### config.mk
export PLATFORM = asap7
export DESIGN_NAME = instr_fetch
export DESIGN_NICKNAME = d
export VERILOG_FILES = /design/src/rtl/instr_fetch.sv
export SDC_FILE = /design/constraint.sdc
export NUM_CORES = 1
export LEC_CHECK = 0
export BUFFER_PORTS_ARGS = -buffer_cell BUFx2_ASAP7_75t_R
export CORE_MARGIN = 0.75
export CORE_UTILIZATION = 55
export CORNER = BC
export DETAILED_ROUTE_END_ITERATION = 16
export MAX_ROUTING_LAYER = M5
export PLACE_DENSITY = 0.88
export SYNTH_ARGS = -nofsm -noshare
export SYNTH_HDL_FRONTEND = slang
export SYNTH_SLANG_ARGS = --single-unit
### constraint.sdc
# times in ps, capacitances in fF
create_clock -name clk -period 750 [get_ports clk]
set_clock_uncertainty 15 [all_clocks]
set_input_delay 37.5 -clock clk [delete_from_list [all_inputs] [get_ports clk]]
set_output_delay 37.5 -clock clk [all_outputs]
set_load 10 [all_outputs]
### src/rtl/instr_fetch.sv
// Single-outstanding instruction fetch unit: one request, one captured
// instruction held for the consumer, then the next PC (sequential or target).
module instr_fetch #(
  parameter int           n        = 32,
  parameter logic [n-1:0] RESET_PC = 32'h0000_0000
) (
  input  logic         clk,
  input  logic         rst_n,
  input  logic         PCSel,
  input  logic [n-1:0] alu_out,
  output logic         imem_req,
  output logic [n-1:0] imem_addr,
  input  logic         imem_gnt,
  input  logic         imem_rvalid,
  input  logic [n-1:0] imem_rdata,
  output logic [n-1:0] instr,
  output logic         instr_valid,
  input  logic         instr_ready,
  output logic [n-1:0] pc,
  output logic [n-1:0] pc_plus4,
  output logic [31:0]  retired,
  output logic         misalign_err
);

  localparam logic [n-1:0] NOP  = n'(32'h0000_0013);
  localparam logic [n-1:0] FOUR = n'(4);

  typedef enum logic [2:0] {
    IDLE = 3'd0,
    REQ  = 3'd1,
    WAIT = 3'd2,
    HOLD = 3'd3,
    HALT = 3'd4
  } state_t;

  state_t       r_state;
  state_t       w_state_nxt;
  logic [n-1:0] r_pc;
  logic [n-1:0] r_instr;
  logic         r_instr_valid;
  logic [31:0]  r_retired;
  logic         r_misalign;

  logic [n-1:0] w_pc_plus4;
  logic [n-1:0] w_next_pc;
  logic         w_misaligned;
  logic         w_capture;
  logic         w_complete;

  // Redirect inputs only matter on the completing edge, so they are folded
  // into w_next_pc and consumed solely under w_complete.
  assign w_pc_plus4   = r_pc + FOUR;
  assign w_next_pc    = PCSel ? alu_out : w_pc_plus4;
  assign w_misaligned = |w_next_pc[1:0];
  assign w_capture    = (r_state == WAIT) && imem_rvalid;
  assign w_complete   = (r_state == HOLD) && instr_ready;

  always_comb begin
    w_state_nxt = r_state;
    case (r_state)
      IDLE:    w_state_nxt = REQ;
      REQ:     if (imem_gnt) w_state_nxt = WAIT;
      WAIT:    if (imem_rvalid) w_state_nxt = HOLD;
      HOLD:    if (instr_ready) w_state_nxt = w_misaligned ? HALT : REQ;
      HALT:    w_state_nxt = HALT;
      default: w_state_nxt = IDLE;
    endcase
  end

  always_ff @(posedge clk or negedge rst_n) begin
    if (!rst_n) begin
      r_state       <= IDLE;
      r_pc          <= RESET_PC;
      r_instr       <= NOP;
      r_instr_valid <= 1'b0;
      r_retired     <= 32'd0;
      r_misalign    <= 1'b0;
    end else begin
      r_state <= w_state_nxt;
      if (w_capture) begin
        r_instr       <= imem_rdata;
        r_instr_valid <= 1'b1;
      end
      // A misaligned target retires the current instruction but leaves pc
      // pointing at it, so the halted state shows where the fault came from.
      if (w_complete) begin
        r_instr_valid <= 1'b0;
        r_retired     <= r_retired + 32'd1;
        if (w_misaligned) r_misalign <= 1'b1;
        else              r_pc       <= w_next_pc;
      end
    end
  end

  assign imem_req     = (r_state == REQ);
  assign imem_addr    = r_pc;
  assign instr        = r_instr;
  assign instr_valid  = r_instr_valid;
  assign pc           = r_pc;
  assign pc_plus4     = w_pc_plus4;
  assign retired      = r_retired;
  assign misalign_err = r_misalign;

endmodule

# Word-level counts from Yosys, hierarchy flattened
# Index checks and enable logic that the tools add are counted.
# Widths: inputs -> output; s select.
[op_classes]
addsub = 2
eq_ne = 7
muxes = 8
bitwise_logic = 1
reduce_logical = 8
[op_table]
columns = ["op", "n"]
rows = [
  ["$add 32x1->32 const B", 1],
  ["$add 32x3->32 const B", 1],
  ["$mux 32", 1],
  ["$pmux 3 s5", 1],
  ["$mux 3", 4],
  ["$eq 3x2->1 const B", 2],
  ["$ne 2x2->1 const B", 2],
  ["$reduce_and 2->1", 2],
  ["$eq 3x1->1 const B", 1],
  ["$eq 3x3->1 const B", 1],
  ["$logic_not 3->1", 1],
  ["$reduce_and 3->1", 1],
  ["$logic_and 1x1->1", 2],
  ["$mux 1", 2],
  ["$ne 2x1->1 const B", 1],
  ["$reduce_bool 2->1", 1],
  ["$reduce_or 2->1", 1],
  ["$not 1->1", 1],
]
[word_totals]
regBits = 101
wordCells = 32
in_bits = 70
output_inout_bits = 163

# Depth between registers and ports, before layout
# Gate-level depths: netlist of run 1.
[depth]
ltp_word = 6
depth_mapped = 8

# Least setup slack after synthesis of run 1
# OpenSTA, ideal clock, no wires.
[synth_timing]
path_type = "reg-to-output"
start = "register r_pc[2] (netlist: imem_addr[2])"
end = "output pc_plus4[26]"
arrival_ps = 269.9
path_stages_with_launch = 8
setup_slack_ps = 427.6
required_time_ps = 697.5
path_cell_list = "DFFASRHQNx1 -> OR5x1 -> BUFx3 -> OR4x1 -> BUFx6f -> OR4x2 -> OR2x2 -> AOI21x1"
[synth_via]
elab_chain_len = 1
[synth_rtl]
columns = ["item", "line_no", "text"]
rows = [
  ["start: declaration", "38", "logic [n-1:0] r_pc;"],
  ["start signal: assignment", "90", "else r_pc <= w_next_pc;"],
  ["$add 32x3->32", "52", "assign w_pc_plus4 = r_pc + FOUR;"],
  ["end: declaration", "20", "output logic [n-1:0] pc_plus4,"],
]
# No other way between the ends.

# Final worst setup path of run 1
# Same ends and word-level chain as after synthesis.

==> flow_summary.ini, run 1 <==
[status]
outcome = complete, but fails checks
violations = hold timing

[drt]
drt_wl_total_mm = 2.103
first_pass_iters = 4
vias = 7177
ant_nets = 0
wl_per_cell_um = 1.931
drt_iter0_drc = 198
drc = 0
vias_per_cell = 6.590

[sta]
setup_ws_ps = 374.6
fin_crit_ps = 375.4
whs_ps = -0.3377
rsz0062_at_grt = no
hold_violations = 1
fmax_mhz = 2664
drv_slew = 0
worst_pin_slew_ps = 232.2
post-route-period-util_pct = 50.05
final.setup.tns_ps = 0
slew_headroom_pct = 27.43
final-setup-viol-count = 0

[synth]
post-synth-top-count-cell = INVx1
yosysUniqueCellTypes = 33
yosysSeqAreaShare_pct = 44.90
yosys.area.top_type = DFFASRHQNx1
synthArstFlopShare_pct = 100.0
synth_top_area_share_pct = 44.90
ys_warn_count = 1
ys_ff_latch = 101
syn_inst = 630
avgSynthCellArea_um2 = 0.1353
synth_flop_cell = DFFASRHQNx1
synthTopCellsByCount = INVx1, DFFASRHQNx1, BUFx2
synthTopCellsByArea = DFFASRHQNx1, XNOR2x2, INVx1
syn_area_um2 = 85.26

[cts]
clock-root-buffer = BUFx4
numCtsBuffers = 9
htreeDepth = 3
clk_path_buf_depth = 2
cts_tree = done
cts.sinks = 101
clock_latency_ps = 51
clk_pin_slew_worst_paths_ps = 22

[placement]
dp_cells = 991
portBuffers = 232
placed_area_um2 = 104.6
hpwl_mm = 1.430
gp_congestion = 0.6735
dp_slack_ps = 351.0

[setup_path]
required_ps = 698
crit_path_start_kind = flip-flop
cp-end-kind = primary output
cp_data_arrival_time_ps = 323
crit_type = flip-flop to primary output
cp_max_fo = 8
ff2ff_path_depth = 5

[pwr]
switching_share_pct = 32.38
leakage_nw = 68.69
power_switching_mw = 0.1058
ir_worst_vdd_v = 0.001309
p_comb_share_pct = 16.5
seqPwrFrac_pct = 48.8
p_int_mw = 0.2209
clkPwrFrac_pct = 34.7
power_density_nw_per_um2 = 2908
power_mw = 0.3268

[hold_path]
hold_class = input pin to async pin

[grt]
grt_pass1_vias = 6832
grtUsageTotal_pct = 17.23
grt_overflow_total = 0
grt_pass1_wl_mm = 3.309
grt_max_degree = 66

[final_layout]
finalNonFillerCells = 1089
antenna_cells = 0
fin_util_pct = 74.48
stdcell_area_um2 = 112.4
n_fill_cell = 710
drive_gt1_share_pct = 46.25
nNetsFinal = 1064
areaGrowthSynthToFinish_pct = 31.82

[floorplan]
die_area_um2 = 194.6
coreArea_um2 = 150.9
die_y_um = 13.95
ios = 233
rows = 45
die_w_um = 13.95
start_util_pct = 56.50

[run]
max_cap_violations = 0
-- flip-flops by register name, indices dropped and copies added, names as in the netlist --
| name | cells |
|---|---|
| instr_valid | 1 |
| retired | 32 |
| r_state | 3 |
| instr | 32 |
| misalign_err | 1 |
| imem_addr | 32 |
-- per-layer routing --
metal	track usage (%)	wire length, um
M2	28.39	669
M3	27.37	1045
M4	4.183	282
M5	4.827	105
M6	-	0
M7	-	0
-- repair_timing --
action | in CTS | in global routing
hold buffers | 81 | 1
setup buffers | 0 | 0
endpoints found under the hold margin | 49 | 1
resized for setup | 0 | 0
-- power groups by stage --
stage | clock (mW) | sequential [mW] | combinational [mW]
6_report | 0.114 | 0.159 | 0.0539
5_1_grt | 0.120 | 0.160 | 0.0561
4_1_cts | 0.113 | 0.159 | 0.0530
3_5_place_dp | 0 | 0.164 | 0.0437
3_3_place_gp | 0 | 0.164 | 0.0434
2_1_floorplan | 0 | 0.164 | 0.0270
-- final timing paths --
path | startpoint | endpoint | slack, ps
max | imem_addr[2]$_DFFE_PN0P_ | pc_plus4[26] | 375
min | rst_n | retired[17]$_DFFE_PN0P_ | -0.3
max reg2reg | r_state[1]$_DFFE_PN0P_ | imem_addr[18]$_DFFE_PN0P_ | 438
min reg2reg | misalign_err$_DFFE_PN0P_ | misalign_err$_DFFE_PN0P_ | 23
max in group asynchronous | rst_n | instr[0]$_DFFE_PN1P_ | 568
min in group clk | imem_rdata[29] | instr[29]$_DFFE_PN0P_ | 5
-- cell type report --
class,instances,area [um^2],area share [%]
Timing Repair Buffer,315,22.98,20.44
Multi-Input combinational cell,357,37.50,33.36
Inverter,109,4.768,4.242
Sequential cell,101,38.29,34.06
Tap cell,90,2.624,2.335
Clock buffer,12,1.239,1.103
Clock inverter,4,0.5832,0.5189
Tie cell,101,4.418,3.930
-- layout by cell type, fill, tap and decap left out, drive strengths merged, types with 20 or more instances in the layout --
master / synthesis / layout
AND2: 28 / 28
NOR2: 41 / 41
OA21: 27 / 27
XNOR2: 42 / 42
TIEHI: 1 / 101
AO21: 48 / 48
OR5: 20 / 20
BUF: 62 / 327
OR4: 24 / 24
INV: 109 / 112
DFFASRHQN: 101 / 101
OR3: 36 / 36
-- critical path, stage by stage, from the launching register on --
cell and delay (ps):
DFFASRHQNx1 59, OR5x1 52, OR4x1 51, OR4x2 48, OR2x2 22, AOI21x1 8
BUFx2 27
-- logic make-up after synthesis --
logic type      share of synthesized area [%]
simple gates                            22.95
buf+inv                                 11.08
compound gates                          12.93
flops                                   44.90
xor+xnor                                8.088
other cells                           0.05130
Note: power is estimated with default switching activity, not from simulation.
==> run 2, diff against run 1 <==
--- a/config.mk
+++ b/config.mk
@@ -5,13 +5,14 @@
 export SDC_FILE = /design/constraint.sdc
 export NUM_CORES = 1
 export LEC_CHECK = 0
+export ABC_AREA = 1
 export BUFFER_PORTS_ARGS = -buffer_cell BUFx2_ASAP7_75t_R
 export CORE_MARGIN = 0.75
-export CORE_UTILIZATION = 55
+export CORE_UTILIZATION = 49
 export CORNER = BC
 export DETAILED_ROUTE_END_ITERATION = 16
 export MAX_ROUTING_LAYER = M5
-export PLACE_DENSITY = 0.88
+export PLACE_DENSITY = 0.81
 export SYNTH_ARGS = -nofsm -noshare
 export SYNTH_HDL_FRONTEND = slang
 export SYNTH_SLANG_ARGS = --single-unit
==> constraint.sdc (replaced) <==
# times in ps, capacitances in fF
create_clock -name clk -period 320 [get_ports clk]
set_clock_uncertainty 15 [all_clocks]
set_input_delay 16 -clock clk [delete_from_list [all_inputs] [get_ports clk]]
set_output_delay 16 -clock clk [all_outputs]
set_load 10 [all_outputs]
==> run 2 against run 1 <==
Effect of this change: synthesized cell count is 27% higher; core utilization is 6.3 points lower; critical path type unchanged; sequential share of layout area is 6.7 points lower; combinational power grew to 51 times the previous value; sequential power grew to 5.8 times the previous value; global-route usage is 0.71 points lower; the run still ends with hold timing unresolved; synthesized area is 19% higher; critical path depth is 2 higher; register-to-register slack worse by 380 ps.
==> flow_summary.ini, run 2 <==
[cts]
cts_tree = done
clk_path_buf_depth = 2
clock_latency_ps = 52
clock-root-buffer = BUFx4
numCtsBuffers = 9
cts_setup_buffers = 0
cts.sinks = 101
clk_pin_slew_worst_paths_ps = 25
htreeDepth = 3

[run]
max_cap_violations = 0

[setup_path]
crit_type = flip-flop to primary output
cp_data_arrival_time_ps = 275
slowest_delay_ps = 63
crit_path_start_kind = flip-flop
cp_max_fo = 6
reg2reg_from = r_state[2]$_DFFE_PN0P_
crit_chain = NOR2x2, NAND2x2, NOR2x2, NAND2x1, INVx1, NAND2x1, AND2x2, BUFx2
cp-startpoint = imem_addr[2]$_DFFE_PN0P_
path_buf_inv = 2
required_ps = 289
path_delay_family = simple AND/OR/NAND/NOR gates
cp-end-kind = primary output
cp_slowest_cell = DFFASRHQNx1

[pwr]
power_density_nw_per_um2 = 28390
ir_worst_vdd_v = 0.01109
leakage_nw = 73.16
p_int_mw = 1.639
power_switching_mw = 2.338
p_comb_share_pct = 69.5
switching_share_pct = 58.79
clkPwrFrac_pct = 7.1
power_mw = 3.977
seqPwrFrac_pct = 23.4

[drt]
ant_nets = 0
m3_length_mm = 1.378
drt_wl_total_mm = 2.593
drc = 0
m4_length_um = 307
m2Wirelength_um = 813
drt_iter0_drc = 128
first_pass_iters = 4
wl_per_cell_um = 1.830
vias_per_cell = 6.161
vias = 8730

[synth]
post-synth-top-count-cell = INVx1
ys_warn_count = 1
yosys.area.top_type = DFFASRHQNx1
yosysSeqAreaShare_pct = 37.77
syn_area_um2 = 101.4
ys_ff_latch = 101
synth_flop_cell = DFFASRHQNx1
synthTopCellsByCount = INVx1, DFFASRHQNx1, NOR2x1
yosysUniqueCellTypes = 31
synthArstFlopShare_pct = 100.0
syn_inst = 797
synth_top_area_share_pct = 37.77
avgSynthCellArea_um2 = 0.1272
synthTopCellsByArea = DFFASRHQNx1, NOR2x1, NAND2x1

[floorplan]
rows = 53
ios = 233
die_area_um2 = 252.2
coreArea_um2 = 205.5
die_y_um = 15.88
die_w_um = 15.88
start_util_pct = 49.31

[sta]
final-setup-viol-count = 0
post-route-period-util_pct = 95.56
worst_pin_slew_ps = 114.0
fin_crit_ps = 305.8
fmax_mhz = 3270
rsz0062_at_grt = no
hold_violations = 1
drv_slew = 0
setup_ws_ps = 14.22
whs_ps = -0.2977
final.setup.tns_ps = 0
slew_headroom_pct = 64.37

[placement]
dp_slack_ps = 72.69
gp_congestion = 0.6678
dp_cells = 1180
hpwl_mm = 1.760
portBuffers = 232

[final_layout]
nNetsFinal = 1376
antenna_cells = 0
areaGrowthSynthToFinish_pct = 38.22
drive_gt1_share_pct = 44.62
n_fill_cell = 1008
multi_input_area_um2 = 51.90
mostFrequentLayoutCell = BUFx2
finalNonFillerCells = 1417
fin_util_pct = 68.16
final_cell_mix = BUFx2, INVx1, DFFASRHQNx1, TIEHIx1, NOR2x1
regArea_um2 = 38.29

[grt]
grt_max_degree = 45
grtUsageTotal_pct = 16.52
grt_overflow_total = 0
grt_pass1_vias = 8497
grt_pass1_wl_mm = 4.089

[status]
violations = hold timing
outcome = complete, but fails checks

[hold_path]
hp-start = alu_out[1]
hold_class = input pin to flip-flop
[run 2: changes by cell type in the layout (fill, tap and decap cells not counted), sizes merged, moves of 30 or more]
cell	previous run	this run
AND3	14	44
NAND2	16	93
XOR2	1	35
BUF	327	474
OR3	36	0
NOR2	41	106
XNOR2	42	0
OAI21	10	52
[run 2: final timing paths]
| check | to | slack (ps) | cells past startpoint |
|---|---|---|---|
| max | pc_plus4[27] | 14 | 8 |
| min | misalign_err$_DFFE_PN0P_ | -0.3 | 5 |
| max reg2reg | imem_addr[11]$_DFFE_PN0P_ | 57 | 8 |
| min reg2reg | imem_addr[1]$_DFFE_PN0P_ | 29 | 1 |
| max in group asynchronous | instr[1]$_DFFE_PN1P_ | 210 | 6 |
| min in group asynchronous | instr[5]$_DFFE_PN0P_ | 14 | 6 |
[run 2: what timing repair did]
action / in CTS / in global routing
hold buffers: 221 / 0
gates resized for setup: 0 / 0
endpoints found under the hold margin: 94 / 0
[run 2: per-stage QoR]
step / instance area (um^2) / hold WS [ps]
CTS: 140.1 / 0.1663
global placement: 121.7 / 16.68
global route: 140.1 / 0.9702
floorplan: 105.7 / -24.79
detailed placement: 121.7 / 16.80
finish: 140.1 / -0.2977
[run 2: layer usage]
layer  vias to the layer above  GRT usage (%)  share of wire, %
M1                        3357              -                 -
M2                        4655          26.23                31
M3                         595          28.82                53
M4                         123          3.117                12
M5                           0          3.092               3.6
M6                           0              -                 0
M7                           -              -                 0
[run 2: area by class of cell]
class / count / area share [%]
timing repair buffer: 465 / 24.49
tap: 106 / 2.206
sequential: 101 / 27.33
multi-input combinational: 497 / 37.05
tie: 101 / 3.153
clock buffer: 9 / 0.6556
inverter: 131 / 4.132
clock inverter: 7 / 0.9887
[run 2: cells by family (layout without fill, tap and decap cells)]
| group | after synthesis | after routing | share of synthesized area (%) |
|---|---|---|---|
| XOR/XNOR | 35 | 35 | 5.552 |
| AO/OA/AOI/OAI | 154 | 154 | 16.50 |
| AND/OR/NAND/NOR | 308 | 308 | 29.10 |
| flip-flops | 101 | 101 | 37.77 |
| other | 1 | 101 | 0.04315 |
| buffers and inverters | 198 | 612 | 11.03 |
[run 2: worst reg2reg max path: stages (launching register included)]
cell and delay (ps):
DFFASRHQNx1 56, INVx1 12, OR4x1 41, NOR2x2 33
BUFx6f 33, OAI21x1 19, BUFx2 17, OAI22x1 9
BUFx2 16
[run 2: power groups by stage]
stage / sequential [mW] / clock (mW) / combinational [mW]
after floorplan: 0.889 / 0 / 2.24
after global placement: 0.936 / 0 / 2.59
after detailed placement: 0.939 / 0 / 2.60
after CTS: 0.925 / 0.285 / 2.75
after global routing: 0.945 / 0.299 / 2.83
final: 0.929 / 0.284 / 2.76
==> run 3, diff against run 2 <==
==> config.mk (replaced) <==
export PLATFORM = asap7
export DESIGN_NAME = instr_fetch
export DESIGN_NICKNAME = d
export VERILOG_FILES = /design/src/rtl/instr_fetch.sv
export SDC_FILE = /design/constraint.sdc
export NUM_CORES = 1
export LEC_CHECK = 0
export BUFFER_PORTS_ARGS = -buffer_cell BUFx2_ASAP7_75t_R
export CORE_MARGIN = 0.75
export CORE_UTILIZATION = 47
export CORNER = BC
export DETAILED_ROUTE_END_ITERATION = 16
export MAX_ROUTING_LAYER = M5
export PLACE_DENSITY = 0.8
export SYNTH_ARGS = -nofsm -noshare
export SYNTH_HDL_FRONTEND = slang
export SYNTH_SLANG_ARGS = --single-unit
==> run 3 against run 2 <==
Effect of this change: the flow now finishes without violations; critical path type unchanged; clock power is 2% higher; fmax fell by 2.3%; via count shrank 7.6%; largest cell class is now registers; final cell count fell by 12%; cell area decreased by 11%; sequential power down 60%; worst hold slack better by 2.2 ps; count of clock-buffer cells in the layout unchanged.
==> flow_summary.ini, run 3 (same netlist as run 1, synthesis figures left out) <==
[pwr]
power_density_nw_per_um2 = 6531
clkPwrFrac_pct = 35.7
leakage_nw = 79.78
p_comb_share_pct = 18.6
p_int_mw = 0.5286
power_mw = 0.8160
ir_worst_vdd_v = 0.002887
seqPwrFrac_pct = 45.7
switching_share_pct = 35.21
power_switching_mw = 0.2873

[drt]
drt_iter0_drc = 150
m2Wirelength_um = 777
vias_per_cell = 6.454
wl_per_cell_um = 1.942
m3_length_mm = 1.264
vias = 8067
drt_wl_total_mm = 2.428
drc = 0
first_pass_iters = 4
m4_length_um = 295
ant_nets = 0

[cts]
clk_pin_slew_worst_paths_ps = 26
numCtsBuffers = 9
cts_tree = done
clock_latency_ps = 52
clk_path_buf_depth = 2
cts.sinks = 101
htreeDepth = 3
clock-root-buffer = BUFx4

[hold_path]
hold_class = input pin to flip-flop

[setup_path]
cp-end-kind = primary output
crit_type = flip-flop to primary output
cp_max_fo = 8
r2r_slack_ps = 48
required_ps = 289
cp_data_arrival_time_ps = 282
crit_path_start_kind = flip-flop

[sta]
final.setup.tns_ps = 0
rsz0062_at_grt = no
worst_pin_slew_ps = 98.66
slew_headroom_pct = 69.17
setup_ws_ps = 7.160
hold_violations = 0
final-setup-viol-count = 0
drv_slew = 0
whs_ps = 1.866
post-route-period-util_pct = 97.76
fmax_mhz = 3197
fin_crit_ps = 312.8

[floorplan]
start_util_pct = 47.93
die_w_um = 14.97
die_area_um2 = 224.0
die_y_um = 14.97
rows = 49
ios = 233
coreArea_um2 = 177.9

[final_layout]
stdcell_area_um2 = 124.9
antenna_cells = 0
fin_util_pct = 70.23
mostFrequentLayoutCell = BUFx2
regArea_um2 = 38.29
final_cell_mix = BUFx2, INVx1, DFFASRHQNx1, TIEHIx1, AO21x1
finalNonFillerCells = 1250
n_fill_cell = 844
drive_gt1_share_pct = 53.47
areaGrowthSynthToFinish_pct = 46.53
multi_input_area_um2 = 37.51
nNetsFinal = 1217

[grt]
grt_overflow_total = 0
grt_pass1_vias = 7502
grt_pass1_wl_mm = 3.685
grtUsageTotal_pct = 16.52
grt_max_degree = 43

[placement]
dp_cells = 1007
gp_congestion = 0.6014
placed_area_um2 = 105.6
portBuffers = 232
dp_slack_ps = 51.59
hpwl_mm = 1.504

[run]
max_cap_violations = 0

[status]
outcome = finished clean
run 3: cell count changes in the layout (fill, tap and decap cells not counted), moves of 11 or more:
cell,delta
NAND2x1,-70
NOR2x1,-57
OAI21x1,-42
XNOR2x2,+42
OR3x1,+36
XOR2x2,-33
AND3x1,-30
OR4x1,+20
OR5x1,+19
INVx1,-18
OA21x2,+16
OAI22x1,-15
AOI21x1,-14
NAND3x1,-11
run 3: repair_timing:
| item | 4_1_cts | 5_1_grt |
|---|---|---|
| setup buffers | 4 | 7 |
| hold endpoints to repair | 96 | 10 |
| pin swaps | 0 | 1 |
| gates resized for setup | 1 | 0 |
| hold buffers | 206 | 10 |
| setup endpoints to repair | 6 | 5 |
run 3: power groups by stage:
stage | Combinational, mW | Clock (mW) | Sequential [mW]
2_1_floorplan | 0.0632 | 0 | 0.384
3_3_place_gp | 0.102 | 0 | 0.385
3_5_place_dp | 0.103 | 0 | 0.385
4_1_cts | 0.145 | 0.290 | 0.373
5_1_grt | 0.157 | 0.306 | 0.374
6_report | 0.152 | 0.291 | 0.373
run 3: worst max-delay path, cell delays in order, from the launching register on:
cell and delay [ps]:
DFFASRHQNx1 46, OR5x2 52, OR4x1 32, OR4x2 41, OR2x2 22, AOI21x1 8, BUFx2 27
run 3: metal layers:
metal / track usage (%) / part of all wire [%]
M4: 3.456 / 12
M5: 3.696 / 3.7
M7: - / 0
M3: 27.28 / 52
M6: - / 0
M2: 27.25 / 32
run 3: path summary, 6_finish.rpt:
| path | cells after the start | start | to |
|---|---|---|---|
| max reg2reg | 7 | r_state[1]$_DFFE_PN0P_ | imem_addr[10]$_DFFE_PN0P_ |
| max in group asynchronous | 7 | rst_n | instr[0]$_DFFE_PN1P_ |
| min in group asynchronous | 6 | rst_n | retired[31]$_DFFE_PN0P_ |
| min reg2reg | 1 | misalign_err$_DFFE_PN0P_ | misalign_err$_DFFE_PN0P_ |
| max | 6 | imem_addr[6]$_DFFE_PN0P_ | pc_plus4[26] |
| min | 5 | alu_out[3] | imem_addr[3]$_DFFE_PN0P_ |
run 3: final cells by class:
type | instances | share of cell area, %
Multi-Input combinational cell | 357 | 30.03
Clock inverter | 7 | 1.319
Tap cell | 98 | 2.287
Inverter | 109 | 3.816
Timing Repair Buffer | 468 | 27.63
Clock buffer | 9 | 0.7352
Tie cell | 101 | 3.536
Sequential cell | 101 | 30.65
